**src/rtl/mux4_pkg.sv**
```systemverilog
// Shared types, widths and the rotating-search helper for the 4:1 mux arbiter.
package mux4_pkg;

  localparam int IDX_W = 2;
  localparam int N_REQ = 4;
  localparam int CNT_W = 4;

  typedef enum logic [0:0] {
    IDLE  = 1'b0,
    GRANT = 1'b1
  } state_e;

  typedef struct packed {
    logic             found;
    logic [IDX_W-1:0] idx;
  } pick_t;

  // First set bit at or after start, wrapping mod N_REQ.
  function automatic pick_t next_idx(input logic [N_REQ-1:0] req,
                                     input logic [IDX_W-1:0] start);
    pick_t            pick;
    logic [IDX_W-1:0] k;
    pick = '0;
    for (int i = N_REQ - 1; i >= 0; i--) begin
      k = start + IDX_W'(i);
      if (req[k]) begin
        pick.found = 1'b1;
        pick.idx   = k;
      end
    end
    return pick;
  endfunction

  function automatic logic [N_REQ-1:0] idx2oh(input logic [IDX_W-1:0] idx);
    return N_REQ'(1) << idx;
  endfunction

endpackage

```
**src/rtl/mux4_rr_arbiter_if.sv**
```systemverilog
// Request/data/grant bundle between requesters (master) and the arbiter (slave).
interface mux4_rr_arbiter_if;
  import mux4_pkg::*;

  logic [N_REQ-1:0] req;
  logic [N_REQ-1:0] din;
  logic [N_REQ-1:0] gnt;
  logic [IDX_W-1:0] sel;
  logic             busy;
  logic             y;

  modport master (
    output req,
    output din,
    input  gnt,
    input  sel,
    input  busy,
    input  y
  );

  modport slave (
    input  req,
    input  din,
    output gnt,
    output sel,
    output busy,
    output y
  );

endinterface

```
**src/rtl/rr_pick4.sv**
```systemverilog
// Combinational round-robin picker: first unmasked request at or after i_start.
module rr_pick4
  import mux4_pkg::*;
(
  input  logic [N_REQ-1:0] i_req,
  input  logic [IDX_W-1:0] i_start,
  input  logic [N_REQ-1:0] i_mask,
  output logic [IDX_W-1:0] o_idx,
  output logic             o_found
);

  pick_t w_pick;

  assign w_pick  = next_idx(i_req & ~i_mask, i_start);
  assign o_idx   = w_pick.idx;
  assign o_found = w_pick.found;

endmodule

```
**src/rtl/mux4_rr_arbiter.sv**
```systemverilog
// Round-robin arbiter for the shared 4:1 mux: one-hot grant, 2-bit select, bounded
// tenure and a registered copy of the selected data bit.
module mux4_rr_arbiter
  import mux4_pkg::*;
#(
  parameter int unsigned HOLD_MAX = 4
) (
  input  logic               clk,
  input  logic               rst_n,
  mux4_rr_arbiter_if.slave   arb
);

  localparam logic [CNT_W-1:0] HoldMax = CNT_W'(HOLD_MAX);
  localparam logic [CNT_W-1:0] CntOne  = CNT_W'(1);

  state_e           r_state;
  logic [IDX_W-1:0] r_last;
  logic [CNT_W-1:0] r_cnt;
  logic [N_REQ-1:0] r_gnt;
  logic [IDX_W-1:0] r_sel;
  logic             r_y;

  logic [IDX_W-1:0] w_start;
  logic [N_REQ-1:0] w_mask;
  logic [IDX_W-1:0] w_idx;
  logic             w_found;

  // r_last equals the owner while granted, so one picker serves both paths:
  // masking the owner makes the search cover only the other requesters.
  assign w_start = r_last + IDX_W'(1);
  assign w_mask  = (r_state == GRANT) ? idx2oh(r_last) : '0;

  rr_pick4 u_pick (
    .i_req   (arb.req),
    .i_start (w_start),
    .i_mask  (w_mask),
    .o_idx   (w_idx),
    .o_found (w_found)
  );

  always_ff @(posedge clk or negedge rst_n) begin
    if (!rst_n) begin
      r_state <= IDLE;
      r_last  <= IDX_W'(3);
      r_cnt   <= '0;
      r_gnt   <= '0;
      r_sel   <= '0;
      r_y     <= 1'b0;
    end else begin
      case (r_state)
        IDLE: begin
          r_y <= 1'b0;
          if (w_found) begin
            r_state <= GRANT;
            r_gnt   <= idx2oh(w_idx);
            r_sel   <= w_idx;
            r_last  <= w_idx;
            r_cnt   <= CntOne;
          end
        end
        GRANT: begin
          r_y <= arb.din[r_sel];
          if (!arb.req[r_sel]) begin
            if (w_found) begin
              r_gnt  <= idx2oh(w_idx);
              r_sel  <= w_idx;
              r_last <= w_idx;
              r_cnt  <= CntOne;
            end else begin
              r_state <= IDLE;
              r_gnt   <= '0;
              r_cnt   <= '0;
            end
          end else if (w_found && (r_cnt >= HoldMax)) begin
            r_gnt  <= idx2oh(w_idx);
            r_sel  <= w_idx;
            r_last <= w_idx;
            r_cnt  <= CntOne;
          end else if (r_cnt < HoldMax) begin
            r_cnt <= r_cnt + CntOne;
          end
        end
        default: begin
          r_state <= IDLE;
          r_gnt   <= '0;
          r_cnt   <= '0;
        end
      endcase
    end
  end

  assign arb.gnt  = r_gnt;
  assign arb.sel  = r_sel;
  assign arb.busy = |r_gnt;
  assign arb.y    = r_y;

endmodule

```
**src/flat_wrapper.sv**
```systemverilog
// flat-port wrapper written by rule: the top's interface ports become plain ports
module mux4_rr_arbiter_flat import mux4_pkg::*;
#(
  parameter int unsigned HOLD_MAX = 4
)
  (clk, rst_n, arb_req, arb_din, arb_gnt, arb_sel, arb_busy, arb_y);
  mux4_rr_arbiter_if arb_i ();
  input  logic clk;
  input  logic rst_n;
  input wire logic [$bits(arb_i.req)-1:0] arb_req;
  input wire logic [$bits(arb_i.din)-1:0] arb_din;
  output wire logic [$bits(arb_i.gnt)-1:0] arb_gnt;
  output wire logic [$bits(arb_i.sel)-1:0] arb_sel;
  output wire logic [$bits(arb_i.busy)-1:0] arb_busy;
  output wire logic [$bits(arb_i.y)-1:0] arb_y;
  assign arb_i.req = arb_req;
  assign arb_i.din = arb_din;
  assign arb_gnt = arb_i.gnt;
  assign arb_sel = arb_i.sel;
  assign arb_busy = arb_i.busy;
  assign arb_y = arb_i.y;
  mux4_rr_arbiter #(.HOLD_MAX(HOLD_MAX)) u_core (.clk(clk), .rst_n(rst_n), .arb(arb_i));
endmodule
```
**config.mk**
```make
export PLATFORM = ihp-sg13g2
export DESIGN_NAME = mux4_rr_arbiter_flat
export DESIGN_NICKNAME = d
export VERILOG_FILES = /design/src/rtl/mux4_pkg.sv /design/src/rtl/mux4_rr_arbiter_if.sv /design/src/rtl/rr_pick4.sv /design/src/rtl/mux4_rr_arbiter.sv /design/src/flat_wrapper.sv
export SDC_FILE = /design/constraint.sdc
export NUM_CORES = 1
export LEC_CHECK = 0
export BUFFER_PORTS_ARGS = -buffer_cell sg13g2_buf_2
export CORE_AREA = 20 20 83 86
export CTS_CLUSTER_DIAMETER = 40
export DETAILED_ROUTE_END_ITERATION = 16
export DIE_AREA = 0 0 103 106
export SETUP_SLACK_MARGIN = 0.2
export SLEW_MARGIN = 10
export SYNTH_ARGS = -nofsm -noshare
export SYNTH_HDL_FRONTEND = slang
export SYNTH_HIERARCHICAL = 1
export SYNTH_SLANG_ARGS = --single-unit
```
**constraint.sdc**
```tcl
create_clock -name clk -period 1.9 [get_ports clk]
set_input_delay 0.38 -clock clk [delete_from_list [all_inputs] [get_ports clk]]
set_output_delay 0.38 -clock clk [all_outputs]
set_load 0.01 [all_outputs]
```
==> impl_results.md, run 1 <==
* Post-Syn Area per Cell at 16.14 um2
* Leakage Power at 134.5 nW
* Power per cell area at 781.4 nW/um2
* Metal3 wire len at 1067 um
* Clock tree root buffer cell: buf_2
* Critical path capture point type: flop
* WL final at 2911 um
* All-Layer GR Usage at 3.863%
* Final hold violation count at 0
* Detail Placement HPWL at 2319 um
* GRT overflow at 0
* Rel. slew slack at 88.53%
* Max Slew Vio Count at 0
* CP bufs+invs at 3
* Crit path max fanout at 7
* Crit path max-delay family: simple AND/OR/NAND/NOR gates
* Area growth, synth to finish at 11.47%
* Initial antenna violation count at 0
* Metal4 WL at 54 um
* Internal at a little over 900 uW
* Routed vias at 740
* # diodes at 0
* First-pass GRT wire length at 4528 um
* Metal2 wire length at between 1500 and 2000 um
* Share of Yosys cell area claimed by the top area cell type at ~44%
* MaxCap Viol Count at 0
* Clock sink count at 14
* Num CTS Buffers at 3
* Seq pwr share at 47.1%
* First-pass DRT Iterations at 4
* Core area at 3774 um2
* Leading area contributor after synthesis: dfrbpq_1
* # port buffers at 17
* Max-fanout violation count at 0
* Critical path arrival at 1.63 ns
* Final Instance Count excl. Fillers at 119
* Largest net degree at the start of global routing at 9
* DP Cell Count at 115
* Req. time, crit path at 1.97 ns
* Status: finished, final reports clean
* Clock Power Share at around 6.4%
* RSZ-0062 raised after global routing: no
* Synth Net Count at 107
* Psw at roughly 460 uW
* CP Class: flop to flop
* Final Cycle Share at between 80% and 90%
* Logic pwr share at 46.5%
* Routed len/inst at 24.46 um
* Cts hold-fix bufs at 0
* Hold Slack at 0.3105 ns
* Reg2Reg Setup Slack at 0.34 ns
* Vias in the first global route at 744
* Clock Latency Late Sink at 0.17 ns
* Yosys cell types at 27
* Final Setup Violations at 0
* FMAX at 639.1 MHz
* Post-route ant nets at 0
* Die ar. at ~11,000 um2
* Post-layout util at 46.25%
* Synth Instances at between 90 and 100
* Nature of the critical path startpoint: flop
* Synth cell count leaders: dfrbpq_1, o21ai_1, inv_1
* H-tree depth at 1
* I/O pin count at 18
* Top cells by area, synth: dfrbpq_1, o21ai_1, mux2_1
* Sw Share at 33.39%
* Min cycle time layout at 1.565 ns
* Tightest Pin Transition at 0.2876 ns
* Via/cell ratio at 6.218
* Max Root-Sink Buffers at 2
* Yosys reg bits at 14
* YS warnings at 5
* Initial Util at 41.49%
* Tapcells at 0
* Synth Flop Type: dfrbpq_1
* DRT iter0 DRCs at between 60 and 70
* Worst path max stage delay at 0.27 ns
* CP cell instances: inv_1, nor3_1, nand2b_1, nor2b_1, nand3_1, and2_1, a221oi_1, buf_2, buf_1, o21ai_1
* Share of post-route cells with drive strength above 1 at 21.01%
* DIE HEIGHT at roughly 110 um
* Site Rows at 16
* CTS tree: built
* Die span in x at 103 um
* Uppermost layer routed: Metal5
* Register clock-pin slew on the reported worst setup and hold paths at 0.07 ns
* DRC violations left at 0
* Setup tns final at 0 ns
* Seq/Total Area, Yosys at 43.80%
* Maximum vdd drop at 5.955 mV
* Clock Skew at 0.003593 ns
* Routability cong. at 0.4664
* Crit-path slowest cell: dfrbpq_1
* Layout Nets at 131
* Hold Path Class: flop to flop
* Mapped Area at about 1600 um2
==> final cells by class <==
cell class / count / area [um2]
Sequential cell: 14 / 685.8
Fill cell: 230 / 2029
Inverter: 10 / 56.25
Multi-Input combinational cell: 70 / 783.8
Clock buffer: 3 / 27.22
Timing Repair Buffer: 22 / 192.3
==> final timing paths <==
path                                  start           endpoint  cells after the start
hold / removal              u_core/r_cnt[3]    u_core/r_cnt[3]                      1
max in group asynchronous             rst_n  u_core/arb.sel[1]                      2
setup / recovery           u_core/r_last[0]  u_core/arb.gnt[0]                     10
setup reg to reg           u_core/r_last[0]  u_core/arb.gnt[0]                     10
min in group asynchronous             rst_n     u_core/r_state                      1
hold reg to reg             u_core/r_cnt[3]    u_core/r_cnt[3]                      1
==> registers in the layout (all words and copies together), names as in the netlist <==
signal          cells
u_core/r_last       2
u_core/r_cnt        4
u_core/r_state      1
u_core/arb.sel      2
u_core/arb.y        1
u_core/arb.gnt      4
==> cells in the final DEF, fill, tap and decap left out, types with 2 or more instances in the layout <==
master	instances
nand2_1	6
o21ai_1	14
inv_1	9
a21o_1	2
mux4_1	2
a221oi_1	2
a21oi_1	3
buf_2	21
mux2_1	5
nand3_1	8
and3_1	3
and2_1	2
dfrbpq_1	14
nor2b_1	2
nand2b_1	3
nand4_1	2
nor2_1	5
buf_1	4
nor3_1	3
==> what timing repair did <==
action	in CTS	in global routing
setup buffers	0	1
resized for setup	0	1
endpoints found under the setup margin	0	7
==> stage by stage <==
stage          area (um2)  setup slack, ns  power (mW)
2_1_floorplan        1566           0.3269       1.130
3_3_place_gp         1707           0.3159       1.266
3_5_place_dp         1707           0.2561       1.271
4_1_cts              1735           0.2299       1.361
5_1_grt              1745           0.2066       1.456
6_report             1745           0.3354       1.364
==> metal layers <==
metal | global-route usage, % | vias up
Metal5 | 0 | -
Metal1 | - | 398
Metal3 | 5.530 | 14
Metal2 | 10.71 | 326
Metal4 | 0 | 2
==> power by group through the flow <==
stage                     registers [mW]  logic (mW)  clock network, mW
after floorplan                    0.633       0.497                  0
after global placement             0.650       0.616                  0
after detailed placement           0.654       0.617                  0
after CTS                          0.644       0.624             0.0931
after global routing               0.655       0.700              0.102
final                              0.642       0.634             0.0877
==> cell families after synthesis <==
family | share of synthesized area (%)
and+or+nand+nor | 24.45
muxes | 10.66
buffers and inverters | 6.142
AOI/OAI and AO/OA | 14.02
xor gates and xnor gates | 0.9270
DFF | 43.80
Note: power is estimated with default switching activity, not from simulation.
==> inputs of run 2 (changes only) <==
- ABC_AREA: default -> 1
- PLACE_DENSITY: default -> 0.72
- clock period: 1.9 -> 1.3 ns (I/O delays scaled with it)
==> impl_results.md, run 2 <==
* Crit-path slowest cell: dfrbpq_2 (was dfrbpq_1)
* Routability cong. at 0.5003 (was 0.4664)
* Vias in the first global route at 1,099 (was 744)
* CP Depth at 15 (was 10)
* MaxCap Viol Count at 0 (unchanged)
* Leading area contributor after synthesis: dfrbpq_1 (unchanged)
* Num CTS Buffers at 3 (unchanged)
* Critical hold path startpoint: u_core/r_cnt[3] (unchanged)
* Max Root-Sink Buffers at 2 (unchanged)
* I/O pin count at 18 (unchanged)
* H-tree depth at 1 (unchanged)
* Share of Yosys cell area claimed by the top area cell type at 36.88% (was 43.80%)
* Final Cycle Share at 118.3% (was 82.35%)
* Synth Net Count at 153 (was 107)
* DIE HEIGHT at 106 um (unchanged)
* Post-route ant nets at 0 (unchanged)
* Clock tree root buffer cell: buf_2 (unchanged)
* Site Rows at 16 (unchanged)
* Clock sink count at 14 (unchanged)
* Final hold violation count at 0 (unchanged)
* Core area at 3774 um2 (unchanged)
* # port buffers at 17 (unchanged)
* Status: complete, but fails checks (was finished, final reports clean)
* Min cycle time layout at 1.538 ns (was 1.565 ns)
* Area growth, synth to finish at 32.29% (was 11.47%)
* WL final at 3927 um (was 2911 um)
* Max-fanout violation count at 0 (unchanged)
* CP cell instances: buf_1, xor2_1, buf_2, buf_1, nand2_2, nor2b_2, nand4_1, inv_2, nor2_2, inv_2, nand3_1, nand2_2, buf_8, nand2_2, o21ai_1 (was inv_1, nor3_1, nand2b_1, nor2b_1, nand3_1, and2_1, a221oi_1, buf_2, buf_1, o21ai_1)
* Tapcells at 0 (unchanged)
* Die span in x at 103 um (unchanged)
* Final WS setup at -0.2376 ns (was 0.3354 ns)
* RR Endpoint: u_core/arb.gnt[2] (was u_core/arb.gnt[0])
* Count leader, synth: nand2_1
* Crit path max-delay family: simple AND/OR/NAND/NOR gates (unchanged)
* Most common cell on crit path: nand2_2
* Final Setup Violations at 12 (was 0)
* CP Class: flop to flop (unchanged)
* Synth Flop Type: dfrbpq_1 (unchanged)
* Top cells by area, synth: dfrbpq_1, nand2_1, nand3_1 (was dfrbpq_1, o21ai_1, mux2_1)
* Die ar. at 10,920 um2 (unchanged)
* Initial Util at 49.28% (was 41.49%)
* Largest net degree at the start of global routing at 9 (unchanged)
* First-pass DRT Iterations at 4 (unchanged)
* Post-Syn Area per Cell at 13.01 um2 (was 16.14 um2)
* Critical path capture point: u_core/arb.gnt[2] (was u_core/arb.gnt[0])
* Clock Latency Late Sink at 0.17 ns (about the same)
* Max Slew Vio Count at 0 (unchanged)
* Final Instance Count excl. Fillers at 204 (was 119)
* Tightest Pin Transition at 0.2364 ns (was 0.2876 ns)
* Mapped Area at 1860 um2 (was 1566 um2)
* Hold Slack at 0.3019 ns (was 0.3105 ns)
* Yosys reg bits at 14 (unchanged)
* Seq/Total Area, Yosys at 36.88% (was 43.80%)
* # diodes at 0 (unchanged)
* DRC violations left at 0 (unchanged)
* Clock Skew at 0.004643 ns (was 0.003593 ns)
* Via/cell ratio at 5.417 (was 6.218)
* Reg2Reg Setup Slack at -0.24 ns (was 0.34 ns)
* Crit path max fanout at 7 (unchanged)
* Share of post-route cells with drive strength above 1 at 36.76% (was 21.01%)
* Nature of the critical path startpoint: flop (unchanged)
* DRT iter0 DRCs at 36 (was 62)
* RSZ-0062 raised after global routing: yes (was no)
* Hold Path Class: flop to flop (unchanged)
* GRT overflow at 0 (unchanged)
* Worst flop-to-flop path startpoint: u_core/r_last[1] (was u_core/r_last[0])
* Most frequent cells in the layout: buf_1, buf_2, nand2_2, nand3_1, nand2_1 (was buf_2, o21ai_1, dfrbpq_1)
* Rel. slew slack at 90.57% (was 88.53%)
* Worst R2R Path Depth at 15 (was 10)
* First-pass GRT wire length at 6458 um (was 4528 um)
* CP bufs+invs at 6 (was 3)
* Cts hold-fix bufs at 0 (unchanged)
* Worst path max stage delay at 0.23 ns (was 0.27 ns)
* Synth cell count leaders: nand2_1, nand3_1, inv_1 (was dfrbpq_1, o21ai_1, inv_1)
* All-Layer GR Usage at 5.221% (was 3.863%)
* Critical path arrival at 1.58 ns (was 1.63 ns)
* Routed len/inst at 19.25 um (was 24.46 um)
* Routed vias at 1,105 (was 740)
* CP Launch Point: u_core/r_last[1] (was u_core/r_last[0])
* Commonest non-fill, non-tap cell in the layout: buf_1 (was buf_2)
* YS warnings at 5 (unchanged)
* Register clock-pin slew on the reported worst setup and hold paths at 0.08 ns (was 0.07 ns)
* CTS tree: built (unchanged)
* Failing checks: negative setup slack
* FMAX at 650.4 MHz (was 639.1 MHz)
* Layout Nets at 216 (was 131)
* Initial antenna violation count at 0 (unchanged)
* Req. time, crit path at 1.34 ns (was 1.97 ns)
* Critical path capture point type: flop (unchanged)
* Yosys cell types at 24 (was 27)
* DP Cell Count at 189 (was 115)
* Detail Placement HPWL at 3039 um (was 2319 um)
* Synth Instances at 143 (was 97)
## run 2: changes by cell type in the layout (fill, tap and decap cells not counted), moves of 4 or more
cell,change
buf_1,+29
buf_2,+5
buf_8,+4
inv_2,+4
mux2_1,-5
nand2_1,+12
nand2_2,+22
nand3_1,+14
o21ai_1,-7
## run 2: through the flow
stage / TNS [ns] / utilization, % / setup WS [ns] / area (um2)
6_report: -2.572 / 65.19 / -0.2376 / 2460
5_1_grt: -3.882 / 65.19 / -0.3418 / 2460
4_1_cts: -1.608 / 61.97 / -0.1535 / 2339
3_5_place_dp: -1.911 / 58.94 / -0.1904 / 2224
3_3_place_gp: -1.168 / 58.94 / -0.1190 / 2224
2_1_floorplan: -0.6384 / - / -0.07307 / 1885
## run 2: how the worst min path moves through the flow
| stage | slack, ns | endpoint | cells past startpoint |
|---|---|---|---|
| detailed placement | 0.28 | u_core/r_cnt[3] | 1 |
| floorplan | 0.27 | u_core/r_cnt[3] | 1 |
| global placement | 0.28 | u_core/r_cnt[3] | 1 |
| CTS | 0.31 | u_core/arb.gnt[3] | 1 |
| finish | 0.30 | u_core/r_cnt[3] | 1 |
| global route | 0.31 | u_core/arb.gnt[3] | 1 |
## run 2: worst reg2reg max path, stage by stage (launching register included)
cell	delay (ns)
dfrbpq_2	0.23
buf_1	0.08
xor2_1	0.10
buf_2	0.11
buf_1	0.09
nand2_2	0.04
nor2b_2	0.11
nand4_1	0.12
inv_2	0.06
nor2_2	0.04
inv_2	0.03
nand3_1	0.12
nand2_2	0.10
buf_8	0.10
nand2_2	0.04
o21ai_1	0.05
## run 2: routing by layer
layer	up-vias	wire (um)	global-route usage, %
Metal5	-	0	0
Metal1	601	-	-
Metal4	0	60	0
Metal3	15	1572	7.340
Metal2	489	2294	14.67
## run 2: area by class of cell
cell class / count / area, um2
Inverter: 19 / 141.5
Sequential cell: 14 / 691.3
Fill cell: 206 / 1314
Clock buffer: 3 / 27.22
Timing Repair Buffer: 60 / 542.5
Multi-Input combinational cell: 108 / 1058
## run 2: cell families (layout without fill, tap and decap cells)
family	after synthesis	after routing	synth area share (%)
DFF	14	14	36.88
and+or+nand+nor	91	91	43.22
buffers and inverters	21	82	10.44
xor gates and xnor gates	4	4	3.122
AOI/OAI and AO/OA	13	13	6.341
## run 2: timing repair
item / CTS / global route
setup endpoints to repair: 13 / 13
setup buffers: 7 / 5
resized for setup: 9 / 18
pin swaps: 2 / 10
Power of run 2 is left out: the tool's default activity adds up to more than one toggle a clock period on the data nets, which glitch-free logic cannot reach.
==> inputs of run 3 (changes only) <==
- REMOVE_ABC_BUFFERS: default -> 1
==> impl_results.md, run 3 (synthesis gave the netlist of run 2 again) <==
* Req. time, crit path at 1.35 ns (was 1.34 ns)
* Final hold violation count at 0 (unchanged)
* Failing checks: negative setup slack (unchanged)
* Reg2Reg Setup Slack at -0.22 ns (was -0.24 ns)
* RSZ-0062 raised after global routing: yes (unchanged)
* WL final at 3922 um (was 3927 um)
* MaxCap Viol Count at 0 (unchanged)
* # port buffers at 17 (unchanged)
* Post-route ant nets at 0 (unchanged)
* Tightest Pin Transition at 0.2160 ns (was 0.2364 ns)
* Crit path max fanout at 8 (was 7)
* Core area at 3774 um2 (unchanged)
* First-pass GRT wire length at 6415 um (was 6458 um)
* Clock Skew at 0.002631 ns (was 0.004643 ns)
* Via/cell ratio at 5.405 (was 5.417)
* Critical hold path startpoint: arb_din[3] (was u_core/r_cnt[3])
* Status: complete, but fails checks (unchanged)
* Routed len/inst at 18.68 um (was 19.25 um)
* GRT overflow at 0 (unchanged)
* Final WS setup at -0.2175 ns (was -0.2376 ns)
* Critical path arrival at 1.56 ns (was 1.58 ns)
* Final Setup Violations at 13 (was 12)
* DIE HEIGHT at 106 um (unchanged)
* Clock sink count at 14 (unchanged)
* Die ar. at 10,920 um2 (unchanged)
* Routability cong. at 0.4531 (was 0.5003)
* H-tree depth at 1 (unchanged)
* Site Rows at 16 (unchanged)
* Initial antenna violation count at 0 (unchanged)
* Hold Slack at 0.2965 ns (was 0.3019 ns)
* FMAX at 659.0 MHz (was 650.4 MHz)
* Nature of the critical path startpoint: flop (unchanged)
* Largest net degree at the start of global routing at 9 (unchanged)
* DRC violations left at 0 (unchanged)
* Area post-placement at 2241 um2 (was 2224 um2)
* Initial Util at 49.28% (unchanged)
* Hold Path Class: input port to flop (was flop to flop)
* Detail Placement HPWL at 2981 um (was 3039 um)
* Clock tree root buffer cell: buf_2 (unchanged)
* Max Root-Sink Buffers at 2 (unchanged)
* Worst R2R Path Depth at 15 (unchanged)
* Share of post-route cells with drive strength above 1 at 34.29% (was 36.76%)
* Hold Crit Endpoint: u_core/arb.y (was u_core/r_cnt[3])
* Max-fanout violation count at 0 (unchanged)
* Rel. slew slack at 91.39% (was 90.57%)
* First-pass DRT Iterations at 4 (unchanged)
* Register clock-pin slew on the reported worst setup and hold paths at 0.08 ns (about the same)
* Worst flop-to-flop path startpoint: u_core/r_last[1] (unchanged)
* Tapcells at 0 (unchanged)
* Clock Latency Late Sink at 0.18 ns (was 0.17 ns)
* All-Layer GR Usage at 5.105% (was 5.221%)
* Num CTS Buffers at 3 (unchanged)
* RR Endpoint: u_core/r_last[0] (was u_core/arb.gnt[2])
* Fin area at 2457 um2 (was 2460 um2)
* CTS tree: built (unchanged)
* Layout Nets at 222 (was 216)
* Routed vias at 1,135 (was 1,105)
* Vias in the first global route at 1,099 (unchanged)
* Die span in x at 103 um (unchanged)
* Most frequent cells in the layout: buf_1, buf_2, nand2_2 (was buf_1, buf_2, nand2_2, nand3_1, nand2_1)
* Max Slew Vio Count at 0 (unchanged)
* DRT iter0 DRCs at 64 (was 36)
* Commonest non-fill, non-tap cell in the layout: buf_1 (unchanged)
* CP Class: flop to flop (unchanged)
* Final Cycle Share at 116.7% (was 118.3%)
* Critical path capture point type: flop (unchanged)
* # diodes at 0 (unchanged)
* Min cycle time layout at 1.518 ns (was 1.538 ns)
* Cts hold-fix bufs at 0 (unchanged)
* Area growth, synth to finish at 32.10% (was 32.29%)
* I/O pin count at 18 (unchanged)
* Hold Crit Depth at 3 (was 1)
-- run 3: worst max-delay path by stage --
stage,from,end,slack (ns),cells past startpoint
floorplan,u_core/r_last[0],u_core/r_cnt[0],-0.31,16
global placement,u_core/r_last[0],u_core/r_cnt[0],-0.14,13
detailed placement,u_core/r_last[0],u_core/r_cnt[0],-0.19,16
CTS,u_core/r_last[0],u_core/r_last[0],-0.17,15
global route,u_core/r_last[1],u_core/arb.sel[0],-0.36,15
finish,u_core/r_last[1],u_core/r_last[0],-0.22,15
-- run 3: layout make-up --
type	instances	area [um2]
Clock buffer	3	27.22
Fill cell	196	1317
Inverter	19	128.8
Multi-Input combinational cell	108	1063
Sequential cell	14	691.3
Timing Repair Buffer	66	546.1
-- run 3: timing repair --
item | in CTS | in global routing
pin swaps | 8 | 8
resized for setup | 19 | 11
setup buffers | 10 | 1
endpoints found under the hold margin | 0 | 0
endpoints found under the setup margin | 13 | 13
-- run 3: critical path: stages, from the launching register on --
cell and delay [ns]:
dfrbpq_2 0.24, inv_1 0.08, nor3_2 0.11, inv_1 0.06, nand3_1 0.06, nand3_1 0.10
nand2_2 0.06, nand4_1 0.11, inv_1 0.07, nor2_2 0.05, inv_2 0.03, nand3_1 0.11
buf_1 0.10, nand2_2 0.09, nand2_2 0.06, o21ai_1 0.05
-- run 3: layer usage --
metal   up-vias  track usage, %  routed length (um)
Metal4        0          0.6437                 235
Metal1      608               -                   -
Metal5        -               0                   0
Metal2      484           15.59                2444
Metal3       43           5.826                1242
-- run 3: through the flow --
stage	setup WS (ns)	setup TNS [ns]	util, %	cells
after CTS	-0.1739	-1.904	63.75	209
final	-0.2175	-2.438	65.10	210
after global placement	-0.1394	-1.413	59.38	196
after floorplan	-0.3112	-3.302	-	141
after detailed placement	-0.1891	-2.043	59.38	196
after global routing	-0.3573	-4.267	65.10	210
Power of run 3 is left out for the same reason.
